## config.mk

```make
export PLATFORM = asap7
export DESIGN_NAME = deinterleaver_top_flat
export DESIGN_NICKNAME = d
export VERILOG_FILES = /design/src/rtl/deinterleaver_top_if.sv /design/src/rtl/deinterleaver_top.sv /design/src/flat_wrapper.sv
export SDC_FILE = /design/constraint.sdc
export NUM_CORES = 1
export LEC_CHECK = 0
export ABC_AREA = 1
export ABC_CLOCK_PERIOD_IN_PS = 240
export BUFFER_PORTS_ARGS = -buffer_cell BUFx4_ASAP7_75t_R
export CAP_MARGIN = 5
export CORE_AREA = 1.2 1.2 28 28.2
export CORNER = BC
export DETAILED_ROUTE_END_ITERATION = 7
export DIE_AREA = 0 0 29.2 29.4
export HOLD_SLACK_MARGIN = 5.0
export PLACE_DENSITY = 0.66
export SLEW_MARGIN = 20
export SYNTH_ARGS = -nofsm -noshare
export SYNTH_HDL_FRONTEND = slang
export SYNTH_SLANG_ARGS = --single-unit
export TNS_END_PERCENT = 1
```

## constraint.sdc

```tcl
# times in ps, capacitances in fF
create_clock -name clk -period 240 [get_ports clk]
set_input_delay 36 -clock clk [delete_from_list [all_inputs] [get_ports clk]]
set_output_delay 36 -clock clk [all_outputs]
set_load 1 [all_outputs]
```

## src/rtl/deinterleaver_top_if.sv

```systemverilog
// deinterleaver_top_if: bit-serial valid/ready streams on both sides of the deinterleaver
interface deinterleaver_top_if;
    logic data_in;
    logic valid_in;
    logic ready_out;
    logic data_out;
    logic valid_out;
    logic ready_in;
    modport slave (
        input  data_in, valid_in, ready_in,
        output ready_out, data_out, valid_out
    );
    modport master (
        output data_in, valid_in, ready_in,
        input  ready_out, data_out, valid_out
    );
endinterface

```

## src/rtl/deinterleaver_top.sv

```systemverilog
// deinterleaver_top: QPSK WiMAX block deinterleaver; bits are scattered into a
// ping-pong flop bank at their natural position and streamed out in order.
module deinterleaver_top #(
    parameter int NCBPS = 192,
    parameter int D     = 16,
    parameter int AW    = $clog2(NCBPS)
) (
    input logic                clk,
    input logic                resetN,
    deinterleaver_top_if.slave bus
);
    localparam int R  = NCBPS / D;
    localparam int CW = $clog2(R);
    localparam int RW = $clog2(D);

    logic [1:0][NCBPS-1:0] bank_q, bank_d;
    logic [1:0]            full_q, full_d;
    logic                  wr_bank_q, wr_bank_d;
    logic                  rd_bank_q, rd_bank_d;
    logic [CW-1:0]         col_q, col_d;
    logic [RW-1:0]         row_q, row_d;
    logic [AW-1:0]         rd_addr_q, rd_addr_d;
    logic [AW-1:0]         wr_addr;
    logic                  wr_fire, rd_fire, col_wrap, wr_last, rd_last;

    // k = d*col + row, with d a power of two
    always_comb begin
        wr_addr   = (AW'(col_q) << RW) + AW'(row_q);
        wr_fire   = bus.valid_in && !full_q[wr_bank_q];
        rd_fire   = full_q[rd_bank_q] && bus.ready_in;
        col_wrap  = col_q == CW'(R - 1);
        wr_last   = col_wrap && row_q == RW'(D - 1);
        rd_last   = rd_addr_q == AW'(NCBPS - 1);
        bank_d    = bank_q;
        full_d    = full_q;
        wr_bank_d = wr_bank_q;
        rd_bank_d = rd_bank_q;
        col_d     = col_q;
        row_d     = row_q;
        rd_addr_d = rd_addr_q;
        if (wr_fire) begin
            bank_d[wr_bank_q][wr_addr] = bus.data_in;
            col_d = col_wrap ? '0 : col_q + CW'(1);
            row_d = col_wrap ? row_q + RW'(1) : row_q;
            if (wr_last) begin
                full_d[wr_bank_q] = 1'b1;
                wr_bank_d = !wr_bank_q;
                col_d = '0;
                row_d = '0;
            end
        end
        // read and write always address opposite banks, so both flag updates can land together
        if (rd_fire) begin
            rd_addr_d = rd_last ? '0 : rd_addr_q + AW'(1);
            if (rd_last) begin
                full_d[rd_bank_q] = 1'b0;
                rd_bank_d = !rd_bank_q;
            end
        end
    end

    always_comb begin
        bus.ready_out = !full_q[wr_bank_q];
        bus.valid_out = full_q[rd_bank_q];
        bus.data_out  = full_q[rd_bank_q] ? bank_q[rd_bank_q][rd_addr_q] : 1'b0;
    end

    always_ff @(posedge clk or negedge resetN) begin
        if (!resetN) begin
            full_q    <= '0;
            wr_bank_q <= 1'b0;
            rd_bank_q <= 1'b0;
            col_q     <= '0;
            row_q     <= '0;
            rd_addr_q <= '0;
        end else begin
            full_q    <= full_d;
            wr_bank_q <= wr_bank_d;
            rd_bank_q <= rd_bank_d;
            col_q     <= col_d;
            row_q     <= row_d;
            rd_addr_q <= rd_addr_d;
        end
    end

    // bank contents are only read under a set full flag, so they need no reset
    always_ff @(posedge clk) begin
        bank_q <= bank_d;
    end
endmodule
```

## src/flat_wrapper.sv

```systemverilog
// flat-port wrapper written by rule: the top's interface ports become plain ports
module deinterleaver_top_flat 
#(
    parameter int NCBPS = 192,
    parameter int D     = 16,
    parameter int AW    = $clog2(NCBPS)
)
  (clk, resetN, bus_data_in, bus_valid_in, bus_ready_in, bus_ready_out, bus_data_out, bus_valid_out);
  deinterleaver_top_if bus_i ();
  input logic clk;
  input logic resetN;
  input wire logic [$bits(bus_i.data_in)-1:0] bus_data_in;
  input wire logic [$bits(bus_i.valid_in)-1:0] bus_valid_in;
  input wire logic [$bits(bus_i.ready_in)-1:0] bus_ready_in;
  output wire logic [$bits(bus_i.ready_out)-1:0] bus_ready_out;
  output wire logic [$bits(bus_i.data_out)-1:0] bus_data_out;
  output wire logic [$bits(bus_i.valid_out)-1:0] bus_valid_out;
  assign bus_i.data_in = bus_data_in;
  assign bus_i.valid_in = bus_valid_in;
  assign bus_i.ready_in = bus_ready_in;
  assign bus_ready_out = bus_i.ready_out;
  assign bus_data_out = bus_i.data_out;
  assign bus_valid_out = bus_i.valid_out;
  deinterleaver_top #(.NCBPS(NCBPS), .D(D), .AW(AW)) u_core (.clk(clk), .resetN(resetN), .bus(bus_i));
endmodule
```

== Yosys cells after proc, flatten, opt, wreduce, memory -nomap -nowiden ==
Cells that the tools add are included.

* Word-level logic and storage cells: 65
* Output and inout bits: 3
* Bits in registers: 404
* Bits of input ports: 5

* $add $sub $neg: 4
* Bitwise gates (word level): 3
* Magnitude comparators: 7
* Mux-type cells: 27
* Eq/ne operators: 3
* Reductions and logical operators: 13

{| class="wikitable"
|+ Operator list
! cell !! count
|-
| 192-bit 2-to-1 mux || 3
|-
| 384-bit bitwise mux || 1
|-
| 192-bit demux with 1-bit select || 1
|-
| 8-bit by 9-bit less-than comparator with 1-bit output (second input constant) || 2
|-
| 4-bit 2-to-1 mux || 4
|-
| 1-bit 2-to-1 mux || 9
|-
| 4-bit by 1-bit adder with 4-bit output (second input constant) || 2
|-
| 8-bit by 1-bit adder with 8-bit output (second input constant) || 1
|-
| 8-bit by 4-bit adder with 8-bit output || 1
|-
| 1-bit binary-select mux with 8-bit select || 1
|-
| 1-bit demux with 8-bit select || 1
|-
| 4-bit == test (second input constant) || 2
|-
| 8-bit == test (second input constant) || 1
|-
| 8-bit by 1-bit >= comparator with 1-bit output (second input constant) || 1
|-
| 2-bit 2-to-1 mux || 4
|-
| 8-bit 2-to-1 mux || 1
|-
| 1-bit logical AND || 6
|-
| 2-bit AND reduction || 3
|-
| 1-bit by 2-bit less-than comparator with 1-bit output (second input constant) || 2
|-
| 1-bit logical NOT || 3
|-
| 2-bit bitwise AND || 1
|-
| 1-bit demux with 1-bit select || 2
|-
| 1-bit >= comparator (second input constant) || 2
|-
| 2-bit inverter || 1
|-
| other kinds (2) || 2
|}

== Depth between registers and ports, before layout ==
Gate-level depths: netlist (run 1).

* Depth after elaboration: 10
* Mapped depth: 14

== Worst setup path before layout (run 1) ==
No wires, ideal clock.

* Path type: reg-to-output
* Start point: reg u_core.rd_addr_q[1]
* End point: out bus_data_out
* Path buffers: 2
* Arrival time: 215.4 ps
* Stages on the path, launching flop included: 14
* Path slack: -11.4 ps
* Cells stage by stage: DFFASRHQNx1 BUFx6f INVx4 NAND2x2 BUFx2 AO21x1 AO21x1 NAND2x1 NOR2x1 OAI21x1 NOR2x1 OAI21x1 NAND2x1 AOI21x1

* Cells in the longest elaborated chain, start to end: 3

{| class="wikitable"
|+ RTL lines
! what !! line !! source
|-
| start, declared || deinterleaver_top.sv:22 || <nowiki>logic [AW-1:0] rd_addr_q, rd_addr_d;</nowiki>
|-
| start signal, assigned || deinterleaver_top.sv:82 || <nowiki>rd_addr_q <= rd_addr_d;</nowiki>
|-
| 1-bit binary-select mux with 8-bit select || deinterleaver_top.sv:65 || <nowiki>bus.data_out = full_q[rd_bank_q] ? bank_q[rd_bank_q][rd_addr_q] : 1'b0;</nowiki>
|-
| 1-bit 2-to-1 mux (implied by the code) || deinterleaver_top.sv:65 ||
|-
| 1-bit 2-to-1 mux || deinterleaver_top.sv:65 ||
|-
| end, declared || flat_wrapper.sv:16 || <nowiki>output wire logic [$bits(bus_i.data_out)-1:0] bus_data_out;</nowiki>
|}

No other way between the ends. The select of a mux whose other input is x is not followed.

== Final worst setup path (run 1) ==
* Start point: reg u_core.rd_bank_q
* End point: out bus_data_out

* Cells in the longest elaborated chain, start to end: 5
* Elaborated cells on any way between the ends: 7
* Classes of those cells: mux: 7

{| class="wikitable"
|+ RTL lines
! what !! line !! source
|-
| start, declared || deinterleaver_top.sv:19 || <nowiki>logic rd_bank_q, rd_bank_d;</nowiki>
|-
| start signal, assigned || deinterleaver_top.sv:79 || <nowiki>rd_bank_q <= rd_bank_d;</nowiki>
|-
| 192-bit 2-to-1 mux (implied by the code) (2 in a row) || deinterleaver_top.sv:65 ||
|-
| 1-bit binary-select mux with 8-bit select || deinterleaver_top.sv:65 ||
|-
| 1-bit 2-to-1 mux (implied by the code) || deinterleaver_top.sv:65 ||
|-
| 1-bit 2-to-1 mux * || deinterleaver_top.sv:65 ||
|}

Every way passes the cells marked *; elsewhere a longest branch is shown, timed or not. The select of a mux whose other input is x is not followed.

==> reports/metrics.yaml, run 1 <==
logic_synthesis:
  yosys-top-cells-area: "DFFHQNx1 35%, AO21x1 13%, NOR2x1 13%"
  ys_seq_area_frac: 0.3739
  yosys_register_bits: 404
  avgSynthCellArea_sq_um: 0.1220
  async_reset_ff_frac: 0.04950
  netlist_top_cells_count: "486 x AO21x1, 469 x NOR2x1, 406 x AND3x1"
  synth_largest_area_cell: "DFFHQNx1"
  synth.most_common_cell: "AO21x1"
  ys_types: 29
  syn_inst: 2621
  synth-main-ff-cell: "DFFHQNx1"
  yosysTopAreaCellShare: 0.3502
  yosys_warnings: 1
  synth_area_sq_um: 319.8
die:
  dieHeight_microns: 29.40
  core_area_sq_um: 714.5
  initial_core_util: 0.4476
  io-pin-count: 8
  die_w_microns: 29.20
  rows: 99
  dieArea_sq_um: 858.5
worst_setup_path:
  path_max_fanout: 28
  required_ps: 204
  r2r_slack_ps: -28
  endpoint_kind: "output port"
  cpMostUsedCell: "OAI21x1"
  cpPeakStageDelay_ps: 42
  cp_cell_sequence: "BUFx6f > BUFx3 > BUFx6f > AO21x1 > AO21x1 > AOI21x1 > OAI21x1 > OAI21x1 > NOR2x1 > OAI21x1 > NAND2x1 > AOI21x1 > BUFx4f"
  worst_setup_path_start_kind: "flip-flop"
  arrival_ps: 325
  crit_slowest_cell: "DFFASRHQNx1"
  crit_type: "reg -> out"
finish:
  drive_gt1_frac: 0.1512
  multiInputGateArea_sq_um: 180.1
  fill_cells: 3547
  areaGrowthSynthToFinish_pct: 7.692
  seq_area_sq_um: 119.6
  fin_nets: 2623
  antenna_cells: 0
  instances_no_fill: 2880
sta:
  fmax_mhz: 2768
  report.final.slew_viol_count: 0
  fin_crit_ps: 361.3
  worst_slack_ps: -121.3
  setup_viol: 9
  tightest_slew_ps: 103.8
  rsz0062_at_grt: "yes"
  slew_headroom: 0.6758
  hold_slack_ps: 11.50
  fin_crit_sh: 1.505
  finalClockSkew_ps: 8.957
  hold_viol: 0
clock_tree:
  cts_tree: "built"
  clkLatencyLatePin_ps: 73
  htreeDepth: 1
  cts_buffers: 23
  clock_path_buffers: 3
  path_clk_slew_ps: 14
  clock_sinks: 404
  cts-root-buf: "BUFx8"
run_status:
  status: "finished with violations"
  violations: "setup timing"
place:
  dpl_worst_slack_ps: -54.15
  gp_congestion: 0.5626
  dp_cells: 2821
  hpwl_microns: 4719
  port_buffers: 7
detailed_routing:
  vias_per_cell: 7.945
  num_vias: 22882
  antenna_left: 0
  drt-pass1-iter-count: 4
  wirelength_microns: 7511
  drc: 0
  drt_iter0_drc: 461
  wl_per_cell_microns: 2.608
global_route:
  first_global_vias: 20933
  grt_max_degree: 65
  grt_pass1_wl_microns: 11420
  grt_util_all_layers: 0.1025
  grt_overflow: 0
power_and_ir_drop:
  ir_worst_vdd_mv: 11.85
  p_leak_nw: 219.4
  power_density_nw_per_um2: 22390
run:
  maxCapViolations: 0
worst_hold_path:
  hold_class: "in -> reg"
## final cells by class
type / count / share of cell area
Multi-Input combinational cell: 1914 / 0.5229
Tie cell: 20 / 0.002540
Clock inverter: 4 / 0.0009737
Inverter: 73 / 0.01029
Clock buffer: 35 / 0.02621
Timing Repair Buffer: 182 / 0.06888
Sequential cell: 404 / 0.3472
Tap cell: 248 / 0.02100
## flip-flops by register name, indices dropped and copies added, names as in the netlist
signal and flops:
u_core.rd_bank_q 1, u_core.row_q 4, u_core.wr_bank_q 1, u_core.col_q 4, u_core.full_q 2, u_core.bank_q 384, u_core.rd_addr_q 8
## critical path: cells and delay by family, from the launching register on
kind            cells  cell delay [ps]
compound gates      7               98
buf+inv             4               74
simple gates        2               21
flops               1               42
## power breakdown
group	internal [W]	switching (W)	total [W]
Sequential	0.00253	0.0000200	0.00255
Combinational	0.00130	0.00188	0.00318
Clock	0.00106	0.000929	0.00199
Total	0.00488	0.00283	0.00771
## per-layer routing
layer	global-route usage	part of all wire	routed length, microns	up-vias
M4	0.01345	0.084	631	84
M6	0	0	0	0
M1	-	-	-	8784
M5	0.01148	0.015	110	0
M2	0.2441	0.39	2924	12817
M3	0.2244	0.51	3845	1197
M7	0	0	0	-
## cells by family (layout without fill, tap and decap cells)
group	Yosys count	count (layout)	share of synthesized area
flops	404	404	0.3739
compound gates	776	776	0.2475
buf+inv	302	294	0.06374
other cells	1	20	0.0001368
xor+xnor	9	9	0.004559
simple gates	1129	1129	0.3102
## timing repair
action	CTS	global route
setup endpoints to repair	12	9
resized for setup	39	4
hold endpoints to repair	50	0
hold buffers	7	0
pin swaps	27	7
setup buffers	9	0
cloned	4	0
## stage by stage
step / power, W / TNS [ps] / instance area (sq um) / util
4_1_cts: 0.007711 / -296.7 / 344.2 / 0.4817
6_report: 0.007710 / -313.3 / 344.4 / 0.4820
3_5_place_dp: 0.005629 / -340.6 / 331.3 / 0.4637
5_1_grt: 0.007919 / -372.7 / 344.4 / 0.4820
3_3_place_gp: 0.005620 / -324.8 / 331.3 / 0.4637
2_1_floorplan: 0.005046 / -4.237 / 321.1 / -
## placed cells by master, fill, tap and decap left out, types with 3 or more instances in the layout
cell         instances
AOI21x1            106
OA21x2               4
BUFx4f              12
NAND2x2              5
NOR2x1             468
OAI21x1            128
OR2x2               10
BUFx24               7
BUFx3               71
BUFx12f              8
BUFx6f              76
BUFx4                6
AND2x2             138
AO21x1             486
DFFASRHQNx1         20
TIEHIx1             20
BUFx2               12
AND3x1             406
NAND2x1             96
AOI211x1            48
NOR2x2               3
BUFx8                3
INVx3                7
INVx1               65
BUFx16f             20
DFFHQNx1           384
XOR2x2               8
## path summary, 6_finish.rpt
kind / cells after the start / from / to
worst min-delay path: 5 / bus_ready_in / u_core.rd_addr_q[1]$_DFFE_PN0P_
min in group asynchronous: 4 / resetN / u_core.rd_addr_q[5]$_DFFE_PN0P_
max in group asynchronous: 4 / resetN / u_core.col_q[2]$_DFFE_PN0P_
worst max-delay path: 13 / u_core.rd_bank_q$_DFFE_PN0P_ / bus_data_out
worst max register to register: 14 / u_core.rd_bank_q$_DFFE_PN0P_ / u_core.rd_bank_q$_DFFE_PN0P_
worst min register to register: 1 / u_core.full_q[0]$_DFF_PN0_ / u_core.full_q[0]$_DFF_PN0_
Power figures use the tool's default switching activity.
==> inputs of run 2 (changes only) <==
--- a/config.mk
+++ b/config.mk
@@ -9,12 +9,11 @@
 export ABC_CLOCK_PERIOD_IN_PS = 240
 export BUFFER_PORTS_ARGS = -buffer_cell BUFx4_ASAP7_75t_R
 export CAP_MARGIN = 5
-export CORE_AREA = 1.2 1.2 28 28.2
+export CORE_AREA = 1.2 1.2 23.1 34.2
 export CORNER = BC
 export DETAILED_ROUTE_END_ITERATION = 7
-export DIE_AREA = 0 0 29.2 29.4
+export DIE_AREA = 0 0 24.3 35.4
 export HOLD_SLACK_MARGIN = 5.0
-export PLACE_DENSITY = 0.66
 export SLEW_MARGIN = 20
 export SYNTH_ARGS = -nofsm -noshare
 export SYNTH_HDL_FRONTEND = slang
==> run 2 against run 1 <==
Net effect:
- the run still ends with setup timing unresolved
- first-iteration DRC count decreased by 5.2%
- register-to-register slack got worse by 16 ps
- power decreased by 1.4%
- clock power decreased by 3%
- largest cell class unchanged
==> reports/metrics.yaml, run 2 (synthesis results as in run 1) <==
worst_setup_path:
  cpPeakStageDelay_ps: 49
  cp_cell_sequence: "BUFx6f > BUFx12f > NAND2x1 > NAND2x1 > OAI21x1 > NOR2x1 > AOI21x1 > NAND2x1 > AOI21x1 > OAI21x1 > AOI21x1 > NOR2x1 > AOI21x1 > BUFx4f"
  endpoint_kind: "output port"
  required_ps: 204
  arrival_ps: 332
  worst_setup_path_start_kind: "flip-flop"
  crit_slowest_cell: "DFFASRHQNx1"
  crit_type: "reg -> out"
  cpMostUsedCell: "AOI21x1"
  path_max_fanout: 26
detailed_routing:
  vias_per_cell: 7.957
  drc: 0
  drt-pass1-iter-count: 4
  drt_iter0_drc: 437
  wirelength_microns: 7655
  wl_per_cell_microns: 2.667
  antenna_left: 0
  num_vias: 22837
die:
  rows: 121
  initial_core_util: 0.4487
  dieHeight_microns: 35.40
  core_area_sq_um: 712.7
  io-pin-count: 8
  dieArea_sq_um: 860.2
  die_w_microns: 24.30
clock_tree:
  cts_buffers: 21
  path_clk_slew_ps: 15
  clock_sinks: 404
  clkLatencyLatePin_ps: 74
  cts_tree: "built"
  htreeDepth: 1
  clock_path_buffers: 3
  cts-root-buf: "BUFx8"
sta:
  rsz0062_at_grt: "yes"
  hold_viol: 0
  fmax_mhz: 2717
  fin_crit_ps: 368.1
  finalClockSkew_ps: 9.170
  tightest_slew_ps: 111.2
  worst_slack_ps: -128.1
  setup_viol: 10
  fin_crit_sh: 1.534
  slew_headroom: 0.6524
  report.final.slew_viol_count: 0
  hold_slack_ps: 10.22
finish:
  mostFrequentLayoutCell: "AO21x1"
  seq_area_sq_um: 119.6
  multiInputGateArea_sq_um: 180.0
  instances_no_fill: 2870
  drive_gt1_frac: 0.1492
  fin_util: 0.4802
  areaGrowthSynthToFinish_pct: 7.035
  antenna_cells: 0
  layout_common_cells: "486 x AO21x1, 469 x NOR2x1, 406 x AND3x1"
  design_area_sq_um: 342.3
  fin_nets: 2619
  top_register: "u_core.bank_q"
  largest_register_ff_count: 384
  fill_cells: 3665
  top_regs: "u_core.bank_q x384, u_core.rd_addr_q x8"
global_route:
  grt_overflow: 0
  first_global_vias: 20791
  grt_pass1_wl_microns: 11570
  grt_util_all_layers: 0.1044
  grt_max_degree: 61
power_and_ir_drop:
  power.total_w: 0.007601
  p_leak_nw: 217.0
  power_density_nw_per_um2: 22210
  ir_worst_vdd_mv: 8.845
place:
  hpwl_microns: 4879
  port_buffers: 7
  dp_cells: 2807
  place_area_sq_um: 328.2
  gp_congestion: 0.5866
run:
  maxCapViolations: 0
run_status:
  status: "finished with violations"
  violations: "setup timing"
worst_hold_path:
  hold_class: "in -> reg"
run 2: cell type report:
type,count,area share
Clock buffer,34,0.02488
Clock inverter,3,0.001576
Inverter,73,0.01022
Multi-Input combinational cell,1914,0.5260
Sequential cell,404,0.3493
Tap cell,242,0.02062
Tie cell,20,0.002556
Timing Repair Buffer,179,0.06445
Timing Repair inverter,1,0.0004260
run 2: routing by layer:
| metal | routed length [microns] | GRT usage |
|---|---|---|
| M7 | 0 | 0 |
| M6 | 0 | 0 |
| M5 | 125 | 0.01481 |
| M4 | 520 | 0.009143 |
| M3 | 4131 | 0.2384 |
| M2 | 2877 | 0.2377 |
run 2: final timing paths:
check,startpoint,cells after the start,slack [ps],to
min in group asynchronous,resetN,5,20,u_core.col_q[3]$_DFFE_PN0P_
setup / recovery,u_core.rd_bank_q$_DFFE_PN0P_,14,-128,bus_data_out
hold / removal,bus_valid_in,4,10,u_core.col_q[3]$_DFFE_PN0P_
setup reg to reg,u_core.rd_bank_q$_DFFE_PN0P_,14,-44,u_core.rd_addr_q[7]$_DFFE_PN0P_
hold reg to reg,u_core.full_q[0]$_DFF_PN0_,1,43,u_core.full_q[0]$_DFF_PN0_
max in group asynchronous,resetN,5,191,u_core.rd_addr_q[3]$_DFFE_PN0P_
run 2: where the power goes:
part           internal [W]  switching [W]  total, W
Combinational       0.00125        0.00187   0.00313
Sequential          0.00252      0.0000201   0.00254
Clock              0.000996       0.000931   0.00193
run 2: stage by stage:
step | setup WS, ps | setup TNS (ps)
after floorplan | -4.237 | -4.237
after global placement | -58.36 | -252.5
after detailed placement | -58.39 | -272.5
after CTS | -126.6 | -396.0
after global routing | -140.7 | -519.0
final | -128.1 | -463.0
run 2: what timing repair did:
action                                  in CTS  in global routing
pin swaps                                   13                  7
setup buffers                                9                  4
resized for setup                           49                  1
cloned                                       3                  0
endpoints found under the setup margin      10                 12
endpoints found under the hold margin       41                  3
hold buffers                                 9                  1
run 2: worst max-delay path, delay by kind of cell (launching register included):
kind	cells	cell delay [ps]
buffers and inverters	3	59
and+or+nand+nor	5	61
AOI/OAI and AO/OA	6	72
DFF	1	49
==> inputs of run 3 (changes only) <==
--- a/config.mk
+++ b/config.mk
@@ -9,11 +9,12 @@
 export ABC_CLOCK_PERIOD_IN_PS = 240
 export BUFFER_PORTS_ARGS = -buffer_cell BUFx4_ASAP7_75t_R
 export CAP_MARGIN = 5
-export CORE_AREA = 1.2 1.2 23.1 34.2
+export CORE_AREA = 1.2 1.2 20.5 30.3
 export CORNER = BC
 export DETAILED_ROUTE_END_ITERATION = 7
-export DIE_AREA = 0 0 24.3 35.4
+export DIE_AREA = 0 0 21.7 31.5
 export HOLD_SLACK_MARGIN = 5.0
+export PLACE_DENSITY = 0.79
 export SLEW_MARGIN = 20
 export SYNTH_ARGS = -nofsm -noshare
 export SYNTH_HDL_FRONTEND = slang
==> run 3 against run 2 <==
Net effect:
- first-iteration DRC count is 16% higher
- critical path depth is 1 lower
- largest cell class unchanged
- die area is 21% lower
- final cell count is 0.91% lower
- clock skew is 1.5 ps lower
- critical endpoint unchanged
- the flow still finishes with violations (setup timing)
- clock power is 4% lower
- register-to-register slack worse by 5 ps
- largest power group unchanged
==> reports/metrics.yaml, run 3 (synthesis results as in run 1) <==
detailed_routing:
  num_vias: 23148
  wl_per_cell_microns: 2.533
  drt_iter0_drc: 507
  drt-pass1-iter-count: 4
  vias_per_cell: 8.139
  wirelength_microns: 7205
  antenna_left: 0
  drt-m2-wl_microns: 2340
  m4WireLength_microns: 792
  drc: 0
  wl_m3_microns: 3964
power_and_ir_drop:
  ir_worst_vdd_mv: 8.295
  sequentialPowerShare: 0.338
  pwr-share-clk: 0.246
  p_int_w: 0.004726
  p_leak_nw: 215.3
  combPwrFrac: 0.417
  power.net_switching_w: 0.002799
  power_density_nw_per_um2: 22050
  switching_share: 0.3720
die:
  initial_core_util: 0.5758
  rows: 107
  io-pin-count: 8
  core_area_sq_um: 555.4
  dieHeight_microns: 31.50
  dieArea_sq_um: 683.6
  die_w_microns: 21.70
worst_hold_path:
  hold_class: "in -> reg"
  hp-start: "bus_valid_in"
  hold_depth: 4
  hold_end: "u_core.col_q[3]$_DFFE_PN0P_"
finish:
  design_area_sq_um: 341.2
  mostFrequentLayoutCell: "AO21x1"
  areaGrowthSynthToFinish_pct: 6.707
  fill_cells: 2795
  largest_register_ff_count: 384
  antenna_cells: 0
  instances_no_fill: 2844
  top_register: "u_core.bank_q"
  drive_gt1_frac: 0.1506
  top_regs: "u_core.bank_q x384, u_core.rd_addr_q x8"
  layout_common_cells: "486 x AO21x1, 468 x NOR2x1, 406 x AND3x1"
  fin_nets: 2621
  fin_util: 0.6144
sta:
  fmax_mhz: 2752
  fin_tns_setup_ps: -432.7
  worst_slack_ps: -123.3
  hold_viol: 0
  slew_headroom: 0.6317
  finalClockSkew_ps: 7.665
  report.final.slew_viol_count: 0
  fin_crit_sh: 1.514
  fin_crit_ps: 363.3
  setup_viol: 9
  tightest_slew_ps: 117.9
  rsz0062_at_grt: "yes"
clock_tree:
  clock_path_buffers: 3
  clock_sinks: 404
  cts_tree: "built"
  htreeDepth: 1
  clkLatencyLatePin_ps: 71
  path_clk_slew_ps: 16
  cts-root-buf: "BUFx8"
  cts_buffers: 20
worst_setup_path:
  r2r-start: "u_core.rd_bank_q$_DFFE_PN0P_"
  arrival_ps: 327
  required_ps: 204
  r2r_slack_ps: -49
  worst_setup_path_start_kind: "flip-flop"
  r2r_end: "u_core.rd_addr_q[6]$_DFFE_PN0P_"
  crit_slowest_cell: "DFFASRHQNx1"
  cpMostUsedCell: "AOI21x1"
  cpPeakStageDelay_ps: 50
  endpoint_kind: "output port"
  path_max_fanout: 44
  r2r_cells: 14
  cp_cell_sequence: "BUFx3 > BUFx10 > AND2x2 > AOI211x1 > OAI21x1 > AOI21x1 > AOI21x1 > NAND2x1 > NAND2x1 > AOI21x1 > NAND2x1 > AOI21x1 > BUFx4f"
  crit_type: "reg -> out"
global_route:
  grt_max_degree: 72
  grt_overflow: 0
  grt_util_all_layers: 0.1230
  grt_pass1_wl_microns: 11140
  first_global_vias: 21242
run:
  maxCapViolations: 0
place:
  gp_congestion: 0.5654
  place_area_sq_um: 327.5
  dp_cells: 2783
  port_buffers: 7
  hpwl_microns: 4599
run_status:
  violations: "setup timing"
  status: "finished with violations"
==> run 3: changes by cell type in the layout (fill, tap and decap cells not counted), sizes merged <==
cell  delta
BUF      -2
INV      +4
==> run 3: power by group through the flow <==
stage                     logic (W)  clock network [W]  registers (W)
after global placement      0.00298                  0        0.00264
after CTS                   0.00309            0.00184        0.00255
final                       0.00313            0.00185        0.00254
after global routing        0.00324            0.00190        0.00254
after floorplan             0.00242                  0        0.00263
after detailed placement    0.00299                  0        0.00264
==> run 3: repair_timing <==
item / 4_1_cts / 5_1_grt
hold buffers: 7 / 0
setup buffers: 11 / 1
gates resized for setup: 33 / 24
pin swaps: 13 / 21
setup endpoints to repair: 9 / 9
cloned: 2 / 4
hold endpoints to repair: 25 / 0
==> run 3: how the worst max path moves through the flow <==
stage / startpoint / to / slack, ps
after floorplan: u_core.rd_addr_q[1]$_DFFE_PN0P_ / bus_data_out / -4
after global routing: u_core.rd_bank_q$_DFFE_PN0P_ / bus_data_out / -131
after CTS: u_core.rd_bank_q$_DFFE_PN0P_ / bus_data_out / -120
final: u_core.rd_bank_q$_DFFE_PN0P_ / bus_data_out / -123
after global placement: u_core.rd_bank_q$_DFFE_PN0P_ / bus_data_out / -51
after detailed placement: u_core.rd_bank_q$_DFFE_PN0P_ / bus_data_out / -50
==> run 3: metrics by stage <==
step	total power [W]	setup WS, ps	hold slack [ps]
2_1_floorplan	0.005046	-4.237	19.10
3_3_place_gp	0.005622	-51.22	41.03
3_5_place_dp	0.005639	-49.78	41.80
4_1_cts	0.007483	-120.0	9.473
5_1_grt	0.007687	-130.9	10.19
6_report	0.007525	-123.3	12.44
==> run 3: per-layer routing <==
| metal | part of all wire | track usage |
|---|---|---|
| M7 | 0 | 0 |
| M5 | 0.015 | 0.01507 |
| M6 | 0 | 0 |
| M2 | 0.32 | 0.2717 |
| M4 | 0.11 | 0.01314 |
| M3 | 0.55 | 0.2879 |
==> run 3: layout make-up <==
| class | count | area [sq um] | area share |
|---|---|---|---|
| timing repair inverter | 1 | 0.1458 | 0.0004273 |
| tap | 214 | 6.240 | 0.01829 |
| inverter | 73 | 3.485 | 0.01021 |
| timing repair buffer | 182 | 21.33 | 0.06251 |
| sequential | 404 | 119.6 | 0.3504 |
| clock inverter | 7 | 0.8602 | 0.002521 |
| clock buffer | 29 | 7.771 | 0.02277 |
| tie | 20 | 0.8748 | 0.002564 |
| multi-input combinational | 1914 | 181.0 | 0.5303 |
==> run 3: critical path, delay by kind of cell, from the launching register on <==
family          cells  cell delay [ps]
compound gates      6               64
buf+inv             3               61
simple gates        4               59
flops               1               50
